==> src/rtl/wb_slave_pkg.sv <==
// Shared register map, CTRL/STATUS bit positions and byte-lane helper for the
// Wishbone timer/LED slave.
package wb_slave_pkg;

    localparam logic [2:0] REG_CTRL    = 3'd0;
    localparam logic [2:0] REG_STATUS  = 3'd1;
    localparam logic [2:0] REG_RELOAD  = 3'd2;
    localparam logic [2:0] REG_COUNT   = 3'd3;
    localparam logic [2:0] REG_LEDS    = 3'd4;
    localparam logic [2:0] REG_SCRATCH = 3'd5;
    localparam logic [2:0] REG_ID      = 3'd6;
    localparam logic [2:0] REG_PWM     = 3'd7;

    localparam int CTRL_ENABLE      = 0;
    localparam int CTRL_AUTO_RELOAD = 1;
    localparam int CTRL_IRQ_EN      = 2;
    localparam int STATUS_EXPIRED   = 0;

    localparam logic [31:0] DEFAULT_ID_VALUE = 32'h5742_0001;

    // Merge a bus write into an existing word, one byte lane per select bit.
    function automatic logic [31:0] apply_sel(input logic [31:0] old_value,
                                              input logic [31:0] new_value,
                                              input logic [3:0]  sel);
        logic [31:0] result;
        result = old_value;
        for (int i = 0; i < 4; i++) begin
            if (sel[i]) begin
                result[i*8 +: 8] = new_value[i*8 +: 8];
            end
        end
        return result;
    endfunction

endpackage

==> src/rtl/wb_timer_led_slave_if.sv <==
// Pipelined Wishbone bus bundle between the master and the timer/LED slave.
interface wb_timer_led_slave_if;
    logic        cyc;
    logic        stb;
    logic        we;
    logic [29:0] addr;
    logic [31:0] wdata;
    logic [3:0]  sel;
    logic        stall;
    logic        ack;
    logic        err;
    logic [31:0] rdata;

    modport master (
        output cyc, stb, we, addr, wdata, sel,
        input  stall, ack, err, rdata
    );

    modport slave (
        input  cyc, stb, we, addr, wdata, sel,
        output stall, ack, err, rdata
    );
endinterface

==> src/rtl/wb_timer_core.sv <==
// Down-counting timer: prescaler, COUNT/RELOAD registers and the expired flag.
// Bus decode lives in the top; this block only sees write strobes and merged data.
module wb_timer_core #(
    parameter int PRESCALE = 12
) (
    input  logic        i_clk,
    input  logic        i_reset,
    input  logic        enable,
    input  logic        auto_reload,
    input  logic        reload_we,
    input  logic [31:0] reload_wdata,
    input  logic        count_we,
    input  logic [31:0] count_wdata,
    input  logic        expired_clear,
    output logic [31:0] reload,
    output logic [31:0] count,
    output logic        expired,
    output logic        oneshot_stop
);
    localparam int PW = (PRESCALE > 1) ? $clog2(PRESCALE) : 1;
    localparam logic [PW-1:0] PRESCALE_LAST = PW'(PRESCALE - 1);

    logic [PW-1:0] prescaler;
    logic          prescaler_wrap;
    logic          tick;
    logic          at_zero;

    // A bus write to COUNT suppresses the tick that would land in the same cycle.
    assign prescaler_wrap = (prescaler == PRESCALE_LAST);
    assign tick           = enable & prescaler_wrap & ~count_we;
    assign at_zero        = (count == '0);
    assign oneshot_stop   = tick & at_zero & ~auto_reload;

    always_ff @(posedge i_clk or posedge i_reset) begin
        if (i_reset) begin
            prescaler <= '0;
        end else if (count_we) begin
            prescaler <= '0;
        end else if (enable) begin
            prescaler <= prescaler_wrap ? '0 : prescaler + PW'(1);
        end
    end

    always_ff @(posedge i_clk or posedge i_reset) begin
        if (i_reset) begin
            reload <= '0;
        end else if (reload_we) begin
            reload <= reload_wdata;
        end
    end

    always_ff @(posedge i_clk or posedge i_reset) begin
        if (i_reset) begin
            count <= '0;
        end else if (count_we) begin
            count <= count_wdata;
        end else if (tick) begin
            if (!at_zero) begin
                count <= count - 32'd1;
            end else if (auto_reload) begin
                count <= reload;
            end
        end
    end

    // Hardware set wins over a write-1-to-clear in the same cycle.
    always_ff @(posedge i_clk or posedge i_reset) begin
        if (i_reset) begin
            expired <= 1'b0;
        end else if (tick && at_zero) begin
            expired <= 1'b1;
        end else if (expired_clear) begin
            expired <= 1'b0;
        end
    end

endmodule

==> src/rtl/wb_timer_led_slave.sv <==
// Wishbone timer/LED/scratch/ID slave. Define WB_TIMER_LED_SLAVE_PWM_EN to add
// the PWM duty register in slot 7 that dims the LED outputs.
module wb_timer_led_slave
    import wb_slave_pkg::*;
#(
    parameter logic [29:0] BASE_ADDR = 30'h0000_0010,
    parameter int          ADDR_W    = 3,
    parameter int          PRESCALE  = 12,
    parameter logic [31:0] ID_VALUE  = DEFAULT_ID_VALUE
) (
    input  logic                 i_clk,
    input  logic                 i_reset,
    wb_timer_led_slave_if.slave  wb,
    output logic [7:0]           o_leds,
    output logic                 o_irq
);
    logic              request;
    logic              base_match;
    logic [ADDR_W-1:0] slot;
    logic              slot_mapped;
    logic              access_ok;
    logic              bus_write;
    logic [31:0]       read_value;
    logic [31:0]       merged;

    logic [2:0]        ctrl;
    logic [7:0]        leds_reg;
    logic [31:0]       scratch;
    logic              ack_q;
    logic              err_q;
    logic [31:0]       rdata_q;
    logic              irq_q;

    logic [31:0]       timer_reload;
    logic [31:0]       timer_count;
    logic              timer_expired;
    logic              oneshot_stop;

`ifdef WB_TIMER_LED_SLAVE_PWM_EN
    logic [7:0]        pwm_duty;
    logic [7:0]        pwm_cnt;
`endif

    assign request    = wb.cyc & wb.stb;
    assign base_match = (wb.addr[29:ADDR_W] == BASE_ADDR[29:ADDR_W]);
    assign slot       = wb.addr[ADDR_W-1:0];

    always_comb begin
        slot_mapped = 1'b1;
        read_value  = '0;
        case (slot)
            ADDR_W'(REG_CTRL):    read_value = {29'd0, ctrl};
            ADDR_W'(REG_STATUS):  read_value = {31'd0, timer_expired};
            ADDR_W'(REG_RELOAD):  read_value = timer_reload;
            ADDR_W'(REG_COUNT):   read_value = timer_count;
            ADDR_W'(REG_LEDS):    read_value = {24'd0, leds_reg};
            ADDR_W'(REG_SCRATCH): read_value = scratch;
            ADDR_W'(REG_ID):      read_value = ID_VALUE;
`ifdef WB_TIMER_LED_SLAVE_PWM_EN
            ADDR_W'(REG_PWM):     read_value = {24'd0, pwm_duty};
`endif
            default:              slot_mapped = 1'b0;
        endcase
    end

    assign access_ok = base_match & slot_mapped & ~(wb.we & (slot == ADDR_W'(REG_ID)));
    assign bus_write = request & access_ok & wb.we;
    assign merged    = apply_sel(read_value, wb.wdata, wb.sel);

    // A CTRL write in the same cycle overrides the one-shot enable clear.
    always_ff @(posedge i_clk or posedge i_reset) begin
        if (i_reset) begin
            ctrl <= '0;
        end else if (bus_write && slot == ADDR_W'(REG_CTRL)) begin
            ctrl <= merged[2:0];
        end else if (oneshot_stop) begin
            ctrl[CTRL_ENABLE] <= 1'b0;
        end
    end

    always_ff @(posedge i_clk or posedge i_reset) begin
        if (i_reset) begin
            leds_reg <= '0;
            scratch  <= '0;
        end else if (bus_write) begin
            if (slot == ADDR_W'(REG_LEDS))    leds_reg <= merged[7:0];
            if (slot == ADDR_W'(REG_SCRATCH)) scratch  <= merged;
        end
    end

    wb_timer_core #(
        .PRESCALE (PRESCALE)
    ) u_timer (
        .i_clk         (i_clk),
        .i_reset       (i_reset),
        .enable        (ctrl[CTRL_ENABLE]),
        .auto_reload   (ctrl[CTRL_AUTO_RELOAD]),
        .reload_we     (bus_write && slot == ADDR_W'(REG_RELOAD)),
        .reload_wdata  (merged),
        .count_we      (bus_write && slot == ADDR_W'(REG_COUNT)),
        .count_wdata   (merged),
        .expired_clear (bus_write && slot == ADDR_W'(REG_STATUS) &&
                        wb.sel[0] && wb.wdata[STATUS_EXPIRED]),
        .reload        (timer_reload),
        .count         (timer_count),
        .expired       (timer_expired),
        .oneshot_stop  (oneshot_stop)
    );

    // One registered response per accepted request; reset discards it.
    always_ff @(posedge i_clk or posedge i_reset) begin
        if (i_reset) begin
            ack_q   <= 1'b0;
            err_q   <= 1'b0;
            rdata_q <= '0;
        end else begin
            ack_q   <= request & access_ok;
            err_q   <= request & ~access_ok;
            rdata_q <= (request & access_ok & ~wb.we) ? read_value : '0;
        end
    end

    always_ff @(posedge i_clk or posedge i_reset) begin
        if (i_reset) begin
            irq_q <= 1'b0;
        end else begin
            irq_q <= timer_expired & ctrl[CTRL_IRQ_EN];
        end
    end

    assign wb.stall = 1'b0;
    assign wb.ack   = ack_q & wb.cyc;
    assign wb.err   = err_q & wb.cyc;
    assign wb.rdata = wb.ack ? rdata_q : '0;
    assign o_irq    = irq_q;

`ifdef WB_TIMER_LED_SLAVE_PWM_EN
    always_ff @(posedge i_clk or posedge i_reset) begin
        if (i_reset) begin
            pwm_duty <= 8'hFF;
            pwm_cnt  <= '0;
        end else begin
            pwm_cnt <= pwm_cnt + 8'd1;
            if (bus_write && slot == ADDR_W'(REG_PWM)) begin
                pwm_duty <= merged[7:0];
            end
        end
    end

    assign o_leds = leds_reg & {8{pwm_cnt < pwm_duty}};
`else
    assign o_leds = leds_reg;
`endif

endmodule

==> src/flat_wrapper.sv <==
// flat-port wrapper written by rule: the top's interface ports become plain ports
module wb_timer_led_slave_flat import wb_slave_pkg::*;
#(
    parameter logic [29:0] BASE_ADDR = 30'h0000_0010,
    parameter int          ADDR_W    = 3,
    parameter int          PRESCALE  = 12,
    parameter logic [31:0] ID_VALUE  = DEFAULT_ID_VALUE
)
  (i_clk, i_reset, o_leds, o_irq, wb_cyc, wb_stb, wb_we, wb_addr, wb_wdata, wb_sel, wb_stall, wb_ack, wb_err, wb_rdata);
  wb_timer_led_slave_if wb_i ();
  input  logic i_clk;
  input  logic i_reset;
  output logic [7:0] o_leds;
  output logic o_irq;
  input wire logic [$bits(wb_i.cyc)-1:0] wb_cyc;
  input wire logic [$bits(wb_i.stb)-1:0] wb_stb;
  input wire logic [$bits(wb_i.we)-1:0] wb_we;
  input wire logic [$bits(wb_i.addr)-1:0] wb_addr;
  input wire logic [$bits(wb_i.wdata)-1:0] wb_wdata;
  input wire logic [$bits(wb_i.sel)-1:0] wb_sel;
  output wire logic [$bits(wb_i.stall)-1:0] wb_stall;
  output wire logic [$bits(wb_i.ack)-1:0] wb_ack;
  output wire logic [$bits(wb_i.err)-1:0] wb_err;
  output wire logic [$bits(wb_i.rdata)-1:0] wb_rdata;
  assign wb_i.cyc = wb_cyc;
  assign wb_i.stb = wb_stb;
  assign wb_i.we = wb_we;
  assign wb_i.addr = wb_addr;
  assign wb_i.wdata = wb_wdata;
  assign wb_i.sel = wb_sel;
  assign wb_stall = wb_i.stall;
  assign wb_ack = wb_i.ack;
  assign wb_err = wb_i.err;
  assign wb_rdata = wb_i.rdata;
  wb_timer_led_slave #(.BASE_ADDR(BASE_ADDR), .ADDR_W(ADDR_W), .PRESCALE(PRESCALE), .ID_VALUE(ID_VALUE)) u_core (.i_clk(i_clk), .i_reset(i_reset), .wb(wb_i), .o_leds(o_leds), .o_irq(o_irq));
endmodule
==> config.mk <==
export PLATFORM = asap7
export DESIGN_NAME = wb_timer_led_slave_flat
export DESIGN_NICKNAME = d
export VERILOG_FILES = /design/src/rtl/wb_slave_pkg.sv /design/src/rtl/wb_timer_led_slave_if.sv /design/src/rtl/wb_timer_core.sv /design/src/rtl/wb_timer_led_slave.sv /design/src/flat_wrapper.sv
export SDC_FILE = /design/constraint.sdc
export NUM_CORES = 1
export LEC_CHECK = 0
export ABC_CLOCK_PERIOD_IN_PS = 872
export BUFFER_PORTS_ARGS = -buffer_cell BUFx4_ASAP7_75t_R
export CORE_MARGIN = 3
export CORE_UTILIZATION = 60
export CORNER = BC
export CTS_CLUSTER_SIZE = 16
export DETAILED_ROUTE_END_ITERATION = 10
export PLACE_DENSITY = 0.83
export SLEW_MARGIN = 40
export SYNTH_ARGS = -nofsm -noshare
export SYNTH_HDL_FRONTEND = slang
export SYNTH_SLANG_ARGS = --single-unit
==> constraint.sdc <==
# times in ps, capacitances in fF
create_clock -name i_clk -period 872 [get_ports i_clk]
set_input_delay 174.4 -clock i_clk [delete_from_list [all_inputs] [get_ports i_clk]]
set_output_delay 174.4 -clock i_clk [all_outputs]
set_load 0.5 [all_outputs]
==> asap7_excerpts/config.mk <==
# Some lines of asap7/config.mk
# A value set with ?= is a default, which the design's own settings replace.
export DONT_USE_CELLS          = *x1p*_ASAP7* *xp*_ASAP7*
export DONT_USE_CELLS          += SDF* ICG*
export IO_PLACER_H             ?= M4
export IO_PLACER_V             ?= M5
export MIN_ROUTING_LAYER       ?= M2
export MIN_CLK_ROUTING_LAYER   ?= M4
export MAX_ROUTING_LAYER       ?= M7
==> asap7_excerpts/tech.lef <==
# Some lines of asap7/lef/asap7_tech_1x_201209.lef
LAYER M2
  TYPE ROUTING ;
  DIRECTION HORIZONTAL ;
  WIDTH 0.018 ;
  PITCH 0.045 0.036 ;
END M2
LAYER M3
  TYPE ROUTING ;
  DIRECTION VERTICAL ;
  PITCH 0.036 ;
  WIDTH 0.018 ;
END M3
LAYER M4
  TYPE ROUTING ;
  DIRECTION HORIZONTAL ;
  PITCH 0.048 ;
  WIDTH 0.024 ;
END M4
LAYER M5
  TYPE ROUTING ;
  DIRECTION VERTICAL ;
  PITCH 0.048 ;
  WIDTH 0.024 ;
END M5
LAYER M6
  TYPE ROUTING ;
  DIRECTION HORIZONTAL ;
  PITCH 0.064 ;
  WIDTH 0.032 ;
END M6
LAYER M7
  TYPE ROUTING ;
  DIRECTION VERTICAL ;
  PITCH 0.064 ;
  WIDTH 0.032 ;
  TYPE ROUTING ;
  DIRECTION VERTICAL ;
END M7
# Some lines of asap7/lef/asap7sc7p5t_28_R_1x_220121a.lef
SITE asap7sc7p5t
  CLASS CORE ;
  SIZE 0.054 BY 0.270 ;
END asap7sc7p5t
==> asap7_excerpts/setRC.tcl <==
# Some lines of asap7/setRC.tcl
# Resistance in kohm and capacitance in fF, per um of wire. Final timing uses extracted values instead.
set_layer_rc -layer M2 -resistance 4.62311E-02 -capacitance 1.84542E-01
set_layer_rc -layer M3 -resistance 3.63251E-02 -capacitance 1.53955E-01
set_layer_rc -layer M4 -resistance 2.03083E-02 -capacitance 1.89434E-01
set_layer_rc -layer M5 -resistance 1.93005E-02 -capacitance 1.71593E-01
set_layer_rc -layer M6 -resistance 1.18619E-02 -capacitance 1.76146E-01
set_layer_rc -layer M7 -resistance 1.25311E-02 -capacitance 1.47030E-01
set_wire_rc -signal -resistance 3.23151E-02 -capacitance 1.73323E-01
set_wire_rc -clock -resistance 5.13971E-02 -capacitance 1.44549E-01
==> asap7_excerpts/cells.lib <==
/* Parts of the Liberty data used for synthesis and timing (excerpt, values as in the source).
   Cells: for some kinds of gate, the type with the most instances after synthesis. Some cells of
   the worst setup path after layout are included. Some of that path's arcs have their delay table,
   with only the index points near the path's slews and loads. Units and nominal conditions, the
   same in each file, are given once. Everything else is left out. */
/* asap7/lib/NLDM/asap7sc7p5t_AO_RVT_FF_nldm_211120.lib.gz */
library (asap7sc7p5t_AO_RVT_FF_nldm_211120) {
  delay_model : table_lookup;
  capacitive_load_unit (1,ff);
  leakage_power_unit : "1pW";
  time_unit : "1ps";
  voltage_unit : "1V";
  nom_temperature : 0;
  nom_voltage : 0.77;
  operating_conditions (PVT_0P77V_0C) {
    process : 1;
    temperature : 0;
    voltage : 0.77;
  }
  cell (AO21x1_ASAP7_75t_R) {
    area : 0.08748;
    leakage_power () {
      value : 82.0151;
    }
    pin (Y) {
      direction : output;
      function : "(A1 * A2) + (B)";
      max_capacitance : 46.08;
    }
    pin (A1) {
      direction : input;
      capacitance : 0.620008;
      rise_capacitance : 0.620008;
      fall_capacitance : 0.611597;
    }
    pin (A2) {
      direction : input;
      capacitance : 0.634173;
      rise_capacitance : 0.634173;
      fall_capacitance : 0.634001;
    }
    pin (B) {
      direction : input;
      capacitance : 0.634463;
      rise_capacitance : 0.626818;
      fall_capacitance : 0.634463;
    }
  }
}
/* asap7/lib/NLDM/asap7sc7p5t_INVBUF_RVT_FF_nldm_220122.lib.gz */
library (asap7sc7p5t_INVBUF_RVT_FF_nldm_211120) {
  lu_table_template (delay_template_7x7_x1) {
    variable_1 : input_net_transition;
    variable_2 : total_output_net_capacitance;
  }
  cell (BUFx2_ASAP7_75t_R) {
    area : 0.0729;
    leakage_power () {
      value : 86.9786;
    }
    pin (Y) {
      direction : output;
      function : "A";
      max_capacitance : 92.16;
    }
    pin (A) {
      direction : input;
      capacitance : 0.577042;
      rise_capacitance : 0.577042;
      fall_capacitance : 0.576706;
    }
  }
  cell (BUFx3_ASAP7_75t_R) {
    area : 0.08748;
    pin (Y) {
      direction : output;
      function : "A";
      max_capacitance : 92.16;
      timing () {
        related_pin : "A";
        timing_sense : positive_unate;
        timing_type : combinational;
        cell_rise (delay_template_7x7_x1) {
          index_1 ("80, 160");
          index_2 ("11.52, 23.04, 46.08");
          values ( \
            "34.2457, 44.549, 64.9698", \
            "40.4207, 50.6544, 71.1613" \
          );
        }
      }
    }
    pin (A) {
      direction : input;
      capacitance : 0.693513;
      rise_capacitance : 0.693366;
      fall_capacitance : 0.693513;
    }
  }
  cell (BUFx4_ASAP7_75t_R) {
    area : 0.10206;
    pin (Y) {
      direction : output;
      function : "A";
      max_capacitance : 184.32;
      timing () {
        related_pin : "A";
        timing_sense : positive_unate;
        timing_type : combinational;
        cell_fall (delay_template_7x7_x1) {
          index_1 ("5, 10, 20, 40");
          index_2 ("2.88, 5.76, 11.52");
          values ( \
            "18.9473, 21.5124, 25.7711", \
            "20.4529, 23.065, 27.3391", \
            "23.9217, 26.5185, 30.7907", \
            "30.1347, 32.7855, 37.0947" \
          );
        }
      }
    }
    pin (A) {
      direction : input;
      capacitance : 0.581966;
      rise_capacitance : 0.581966;
      fall_capacitance : 0.581489;
    }
  }
  cell (INVx1_ASAP7_75t_R) {
    area : 0.04374;
    leakage_power () {
      value : 32.6162;
    }
    pin (Y) {
      direction : output;
      function : "!A";
      max_capacitance : 46.08;
    }
    pin (A) {
      direction : input;
      capacitance : 0.683716;
      rise_capacitance : 0.683678;
      fall_capacitance : 0.683716;
    }
  }
}
/* asap7/lib/NLDM/asap7sc7p5t_SIMPLE_RVT_FF_nldm_211120.lib.gz */
library (asap7sc7p5t_SIMPLE_RVT_FF_nldm_250407) {
  lu_table_template (delay_template_7x7) {
    variable_1 : input_net_transition;
    variable_2 : total_output_net_capacitance;
  }
  cell (NAND2x1_ASAP7_75t_R) {
    area : 0.08748;
    pin (Y) {
      direction : output;
      function : "(!A) + (!B)";
      max_capacitance : 46.08;
      timing () {
        related_pin : "B";
        timing_sense : negative_unate;
        timing_type : combinational;
        cell_rise (delay_template_7x7) {
          index_1 ("10, 20, 40");
          index_2 ("11.52, 23.04, 46.08");
          values ( \
            "36.8554, 67.1283, 127.512", \
            "40.2995, 70.6058, 131.058", \
            "47.2529, 77.6117, 138.115" \
          );
        }
      }
    }
    pin (A) {
      direction : input;
      capacitance : 1.07898;
      rise_capacitance : 1.07898;
      fall_capacitance : 1.04531;
    }
    pin (B) {
      direction : input;
      capacitance : 1.08055;
      rise_capacitance : 1.07894;
      fall_capacitance : 1.08055;
    }
  }
  cell (NOR2x1_ASAP7_75t_R) {
    area : 0.08748;
    cell_leakage_power : 45.8729;
    leakage_power () {
      value : 45.8729;
    }
    pin (Y) {
      direction : output;
      function : "(!A * !B)";
      max_capacitance : 46.08;
      timing () {
        related_pin : "B";
        timing_sense : negative_unate;
        timing_type : combinational;
        cell_fall (delay_template_7x7) {
          index_1 ("40, 80, 160");
          index_2 ("0.72, 1.44");
          values ( \
            "11.1162, 14.5169", \
            "14.1667, 18.6409", \
            "18.2503, 24.149" \
          );
        }
      }
    }
    pin (A) {
      direction : input;
      capacitance : 1.08944;
      rise_capacitance : 1.05275;
      fall_capacitance : 1.08944;
    }
    pin (B) {
      direction : input;
      capacitance : 1.10419;
      rise_capacitance : 1.10419;
      fall_capacitance : 1.10223;
    }
  }
}
/* asap7/lib/NLDM/asap7sc7p5t_SEQ_RVT_FF_nldm_220123.lib */
library (asap7sc7p5t_SEQ_RVT_FF_nldm_220123) {
  cell (DFFASRHQNx1_ASAP7_75t_R) {
    area : 0.37908;
    leakage_power () {
      value : 190.671;
    }
    pin (QN) {
      direction : output;
      function : "IQN";
      max_capacitance : 46.08;
    }
    pin (CLK) {
      direction : input;
      capacitance : 0.503152;
      rise_capacitance : 0.503152;
      fall_capacitance : 0.502958;
    }
    pin (D) {
      direction : input;
      capacitance : 0.623429;
      rise_capacitance : 0.623429;
      fall_capacitance : 0.620511;
    }
    pin (RESETN) {
      direction : input;
      capacitance : 0.802909;
      rise_capacitance : 0.802909;
      fall_capacitance : 0.800303;
    }
    pin (SETN) {
      direction : input;
      capacitance : 1.16446;
      rise_capacitance : 1.16211;
      fall_capacitance : 1.16446;
    }
    ff (IQN,IQNN) {
      clear : "!SETN";
      clocked_on : "CLK";
      next_state : "!D";
      preset : "!RESETN";
    }
  }
}
# ---- Yosys cells after proc, flatten, opt, wreduce, memory -nomap -nowiden
# Index checks and enable logic that the tools add are counted.
dict set report op_classes {
  addsub 2
  mul 0
  div 0
  n_lt_le_gt_ge 0
  eq_ne 9
  shifts 0
  mux 19
  bitwise_logic 20
  n_reduce_logical 17
}
# op count
set op_table {}
lappend op_table {{$pmux 32 s7} 1}
lappend op_table {{$mux 32} 6}
lappend op_table {{$logic_not 32->1} 1}
lappend op_table {{$mux 8} 4}
lappend op_table {{$sub 32x1->32 const B} 1}
lappend op_table {{$eq 27x2->1 const B} 1}
lappend op_table {{$and 1x1->1} 15}
lappend op_table {{$mux 4} 3}
lappend op_table {{$eq 3x3->1 const B} 3}
lappend op_table {{$reduce_bool 2->1} 4}
lappend op_table {{$logic_and 1x1->1} 7}
lappend op_table {{$reduce_or 7->1} 1}
lappend op_table {{$eq 3x2->1 const B} 2}
lappend op_table {{$reduce_and 2->1} 3}
lappend op_table {{$mux 1} 5}
lappend op_table {{$not 1->1} 5}
lappend op_table {{$add 4x1->4 const B} 1}
lappend op_table {{$eq 4x4->1 const B} 1}
lappend op_table {{$eq 3x1->1 const B} 1}
lappend op_table {{$logic_not 3->1} 1}
lappend op_table {{$ne 3x2->1 const B} 1}
dict set report word_totals {
  regBits 147
  latchBits 0
  mem_bits_rw 0
  mem_bits_ro 0
  in_bits 71
  out_inout_bits 44
  elab_cells 79
  n_memories 0
}

# ---- Logic depth before layout (Yosys ltp)
dict set report logic_depth {
  depth_word 14
  mapped_depth 10
  depth_no_buf 7
}

# ---- Modules after synthesis
# Synthesis repeated with hierarchy kept, for this count alone.
dict set report hier_totals {
  hier_cells 1109
  area_unflattened_um2 142.330
}
# module instances cells_per_inst area_per_inst_um2 seq_area_each_um2
set by_module_without_submodules {}
lappend by_module_without_submodules {wb_timer_led_slave 1 574 74.460 29.568}
lappend by_module_without_submodules {wb_timer_core 1 535 67.870 26.157}

# ---- Worst setup path after synthesis
# No wires, ideal clock.
dict set report synth_path {
  kind {input to output}
  from {input wb_cyc}
  to {output wb_rdata[10]}
  t_arrival_ps 234.0
  t_required_ps 697.6
  setup_slack_ps 463.6
  stages 3
  n_path_buf 1
  cell_sequence {NAND2x1 BUFx2 NOR2x1}
}
dict set report synth_via {
  elab_chain_len 2
}
# element line
set synth_lines {}
lappend synth_lines {{from (decl)} flat_wrapper.sv:15} ;# input wire logic [$bits(wb_i.cyc)-1:0] wb_cyc;
lappend synth_lines {{$and 1x1->1} wb_timer_led_slave.sv:132} ;# assign wb.ack = ack_q & wb.cyc;
lappend synth_lines {{$mux 32} wb_timer_led_slave.sv:134} ;# assign wb.rdata = wb.ack ? rdata_q : '0;
lappend synth_lines {{to (decl)} flat_wrapper.sv:24} ;# output wire logic [$bits(wb_i.rdata)-1:0] wb_rdata;
# Every way passes these cells.

# ---- Final worst setup path
dict set report layout_path {
  from {input wb_cyc}
  to {output wb_rdata[16]}
}
# Same word-level chain as after synthesis.

# ---- Use of the excerpt's cells after synthesis
# cell count total_area_um2
set synth_cell_usage {}
lappend synth_cell_usage {DFFASRHQNx1 147 55.725}
lappend synth_cell_usage {NOR2x1 104 9.098}
lappend synth_cell_usage {AO21x1 86 7.523}
lappend synth_cell_usage {INVx1 80 3.499}
lappend synth_cell_usage {BUFx2 54 3.937}
lappend synth_cell_usage {NAND2x1 39 3.412}
lappend synth_cell_usage {BUFx3 5 0.437}
lappend synth_cell_usage {{types not in the excerpt (33)} 382 44.134}
lappend synth_cell_usage {total 897 127.765}

# ---- Slew, load and delay along the final worst setup path
# Loads are pin plus wire capacitance. Wire resistance can move a delay away from a plain table lookup.
dict set report layout_path_start {
  kind {input to output}
  port_arrival_ps 174.4
}
# cell pins edges wire_delay_in_ps input_slew_ps load_cap_fF arc_delay_ps out_arrival_ps
set layout_arcs {}
lappend layout_arcs {BUFx4 {A to Y} {fall to fall} 0.1 0.2 3.76 18.1 192.6}
lappend layout_arcs {NAND2x1 {B to Y} {fall to rise} 0.5 10.7 17.87 50.2 243.3}
lappend layout_arcs {BUFx3 {A to Y} {rise to rise} 1.6 119.7 26.53 44.8 289.7}
lappend layout_arcs {NOR2x1 {B to Y} {rise to fall} 13.0 73.6 0.60 13.0 315.7}
lappend layout_arcs {BUFx4 {A to Y} {fall to fall} 0.0 15.8 0.74 20.5 336.3}
dict set report layout_capture {
  t_arrival_ps 336.4
  t_required_ps 697.6
  setup_slack_ps 361.2
}

==> metrics <==
root buffer cell BUFx4; leakage 85.2 nW; Peak VDD IR 0.00126 V; CP Max Fanout 21; register area roughly 56 um^2; Clock transition at path regs 15 ps; die width 20.6 um; Max Root-Sink Buffers 2; Fmax 1960 MHz; syn avg cell area 0.142 um^2; routed len/inst 2.37 um; Ys Warns 1; later-pin clock latency in the skew report 64 ps; hold bufs inserted after CTS 0; Main synth FF type DFFASRHQNx1; pins over their slew limit 0; initial core utilization 0.615; worst hold path type reg -> reg; Final setup viols 0; drc violations 0; setup bufs post-CTS 0; GPL Wtd Cong 0.555; diodes inserted 0; maxcap violations 0; PD cells 3340 nW/um^2; asr flop ratio synth 1.00; Arr. time, crit path 336 ps; fill count 1030; count of clock tree sinks 147; Top Ports approximately 120; vias in the first global route 8361; GRT Overall Usage 0.0811; Final period util 0.586; grt total ovfl 0; Layout Skew 4.72 ps; Final ANT Viol Nets 0; vias per cell 7.63; Gate Count Post-Synth 897; PnR Total Power slightly above 0.5 mW; H-tree levels 4; Num CTS Buffers 17; Synth area leaders DFFASRHQNx1 44%, NOR2x1 7.1%, AO21x1 5.9%; full die area 424 um^2; top cell type's share of synthesized area 0.436; Layout Nets 1188; RSZ-0062 raised after global routing no; crit end category primary output; Die Height 20.6 um; post-placement setup slack 336 ps; dominant cell type by area after synthesis DFFASRHQNx1; crit path launch type input port; drt total wl 2930 um; CTS tree built; critical path class in -> out; PostCTS Resize Cnt 0; 1st-iter DRT viols roughly 260; Final min period slightly above 500 ps; Core Area ~210 um^2; Vias 9428; Slew HR 0.427; first-pass GRT wire length approximately 4500 um; post-synthesis cell type count 40; sequential area share after synthesis 0.436; most frequent cells in the layout 147 x DFFASRHQNx1, 147 x TIEHIx1, 114 x BUFx4, 104 x NOR2x1, 86 x AO21x1; PortBufs ~110; worst setup margin 361 ps; CP required 698 ps; dpl hpwl 2100 um; Rows 53; share of cells above drive strength 1 0.318; area of the multi-input gates between 60 and 70 um^2; Synth-to-Final Area Change 17.7%; Final Hold Fails 0; Post-Syn Area 128 um^2; Sum Neg Setup Slack 0 ps; pin count of the biggest net entering global routing 100; drt first pass iters 4; worst slew pin tran about 180 ps; Yosys reg bits 147; status completed
==> cells in the mapped netlist (4+ instances only) <==
library cell,count
AOI21x1,7
OR4x1,9
AO22x1,20
XNOR2x2,18
BUFx3,5
BUFx2,54
BUFx6f,5
AND5x1,4
OA211x2,30
NOR2x1,104
OR5x1,5
NAND2x1,39
AO221x1,27
OR3x1,12
OR2x2,32
OA22x2,4
AO21x1,86
AND4x1,19
DFFASRHQNx1,147
OAI21x1,8
AND2x2,52
AND3x1,25
OA21x2,53
XOR2x2,6
INVx1,80
OAI22x1,27
==> layer usage <==
| layer | up-vias | track usage | wire length (um) |
|---|---|---|---|
| M7 | - | 0 | 0 |
| M2 | 5175 | 0.180 | 970 |
| M1 | 3393 | - | - |
| M6 | 0 | 0 | 1 |
| M4 | 85 | 0.0384 | 482 |
| M5 | 2 | 0.0219 | 90 |
| M3 | 773 | 0.157 | 1390 |
==> where the power goes <==
group | internal, mW | switching, mW
Clock | 0.140 | 0.113
Combinational | 0.0261 | 0.0336
Sequential | 0.190 | 0.0000275
Total | 0.356 | 0.146
==> sequential cells by signal, indices dropped and copies added (netlist names) <==
name and flops:
u_core.u_timer.count 32, u_core.rdata_q 32, u_core.u_timer.reload 32, u_core.err_q 1, u_core.scratch 32, u_core.ack_q 1
u_core.u_timer.prescaler 4, u_core.o_irq 1, u_core.o_leds 8, u_core.ctrl 3, u_core.u_timer.expired 1
==> area by class of cell <==
cell class / count / share of cell area
Sequential cell: 147 / 0.371
Inverter: 80 / 0.0235
Timing Repair Buffer: 121 / 0.0872
Clock buffer: 21 / 0.0274
Tap cell: 106 / 0.0206
Multi-Input combinational cell: 602 / 0.418
Tie cell: 148 / 0.0430
Clock inverter: 11 / 0.00999
==> stage by stage <==
step	hold slack (ps)	cells	util	cell area, um^2
global placement	44.3	1200	0.691	144
global route	45.4	1236	0.723	150
floorplan	40.8	1043	-	134
CTS	44.4	1236	0.723	150
finish	44.2	1236	0.723	150
detailed placement	44.2	1204	0.696	145
==> path summary, 6_finish.rpt <==
check / from / endpoint / slack (ps) / cells after the start
max: wb_cyc / wb_rdata[16] / 361 / 5
min: u_core.u_timer.expired$_DFFE_PP0P_ / u_core.u_timer.expired$_DFFE_PP0P_ / 44 / 1
max reg2reg: u_core.u_timer.count[1]$_DFFE_PP0P_ / u_core.u_timer.count[29]$_DFFE_PP0P_ / 545 / 7
min reg2reg: u_core.u_timer.expired$_DFFE_PP0P_ / u_core.u_timer.expired$_DFFE_PP0P_ / 44 / 1
max in group asynchronous: i_reset / u_core.o_leds[3]$_DFFE_PP0P_ / 633 / 3
min in group asynchronous: i_reset / u_core.rdata_q[20]$_DFF_PP0_ / 134 / 2
==> worst max-delay path, stage by stage <==
cell,delay (ps)
BUFx4,18
NAND2x1,50
BUFx3,45
NOR2x1,13
BUFx4,21
==> cells by family after synthesis <==
group	share of synthesized area
other cells	0.000685
compound gates	0.237
xor+xnor	0.0301
flops	0.436
buf+inv	0.0714
simple gates	0.225
(Power assumes the default switching activity.)
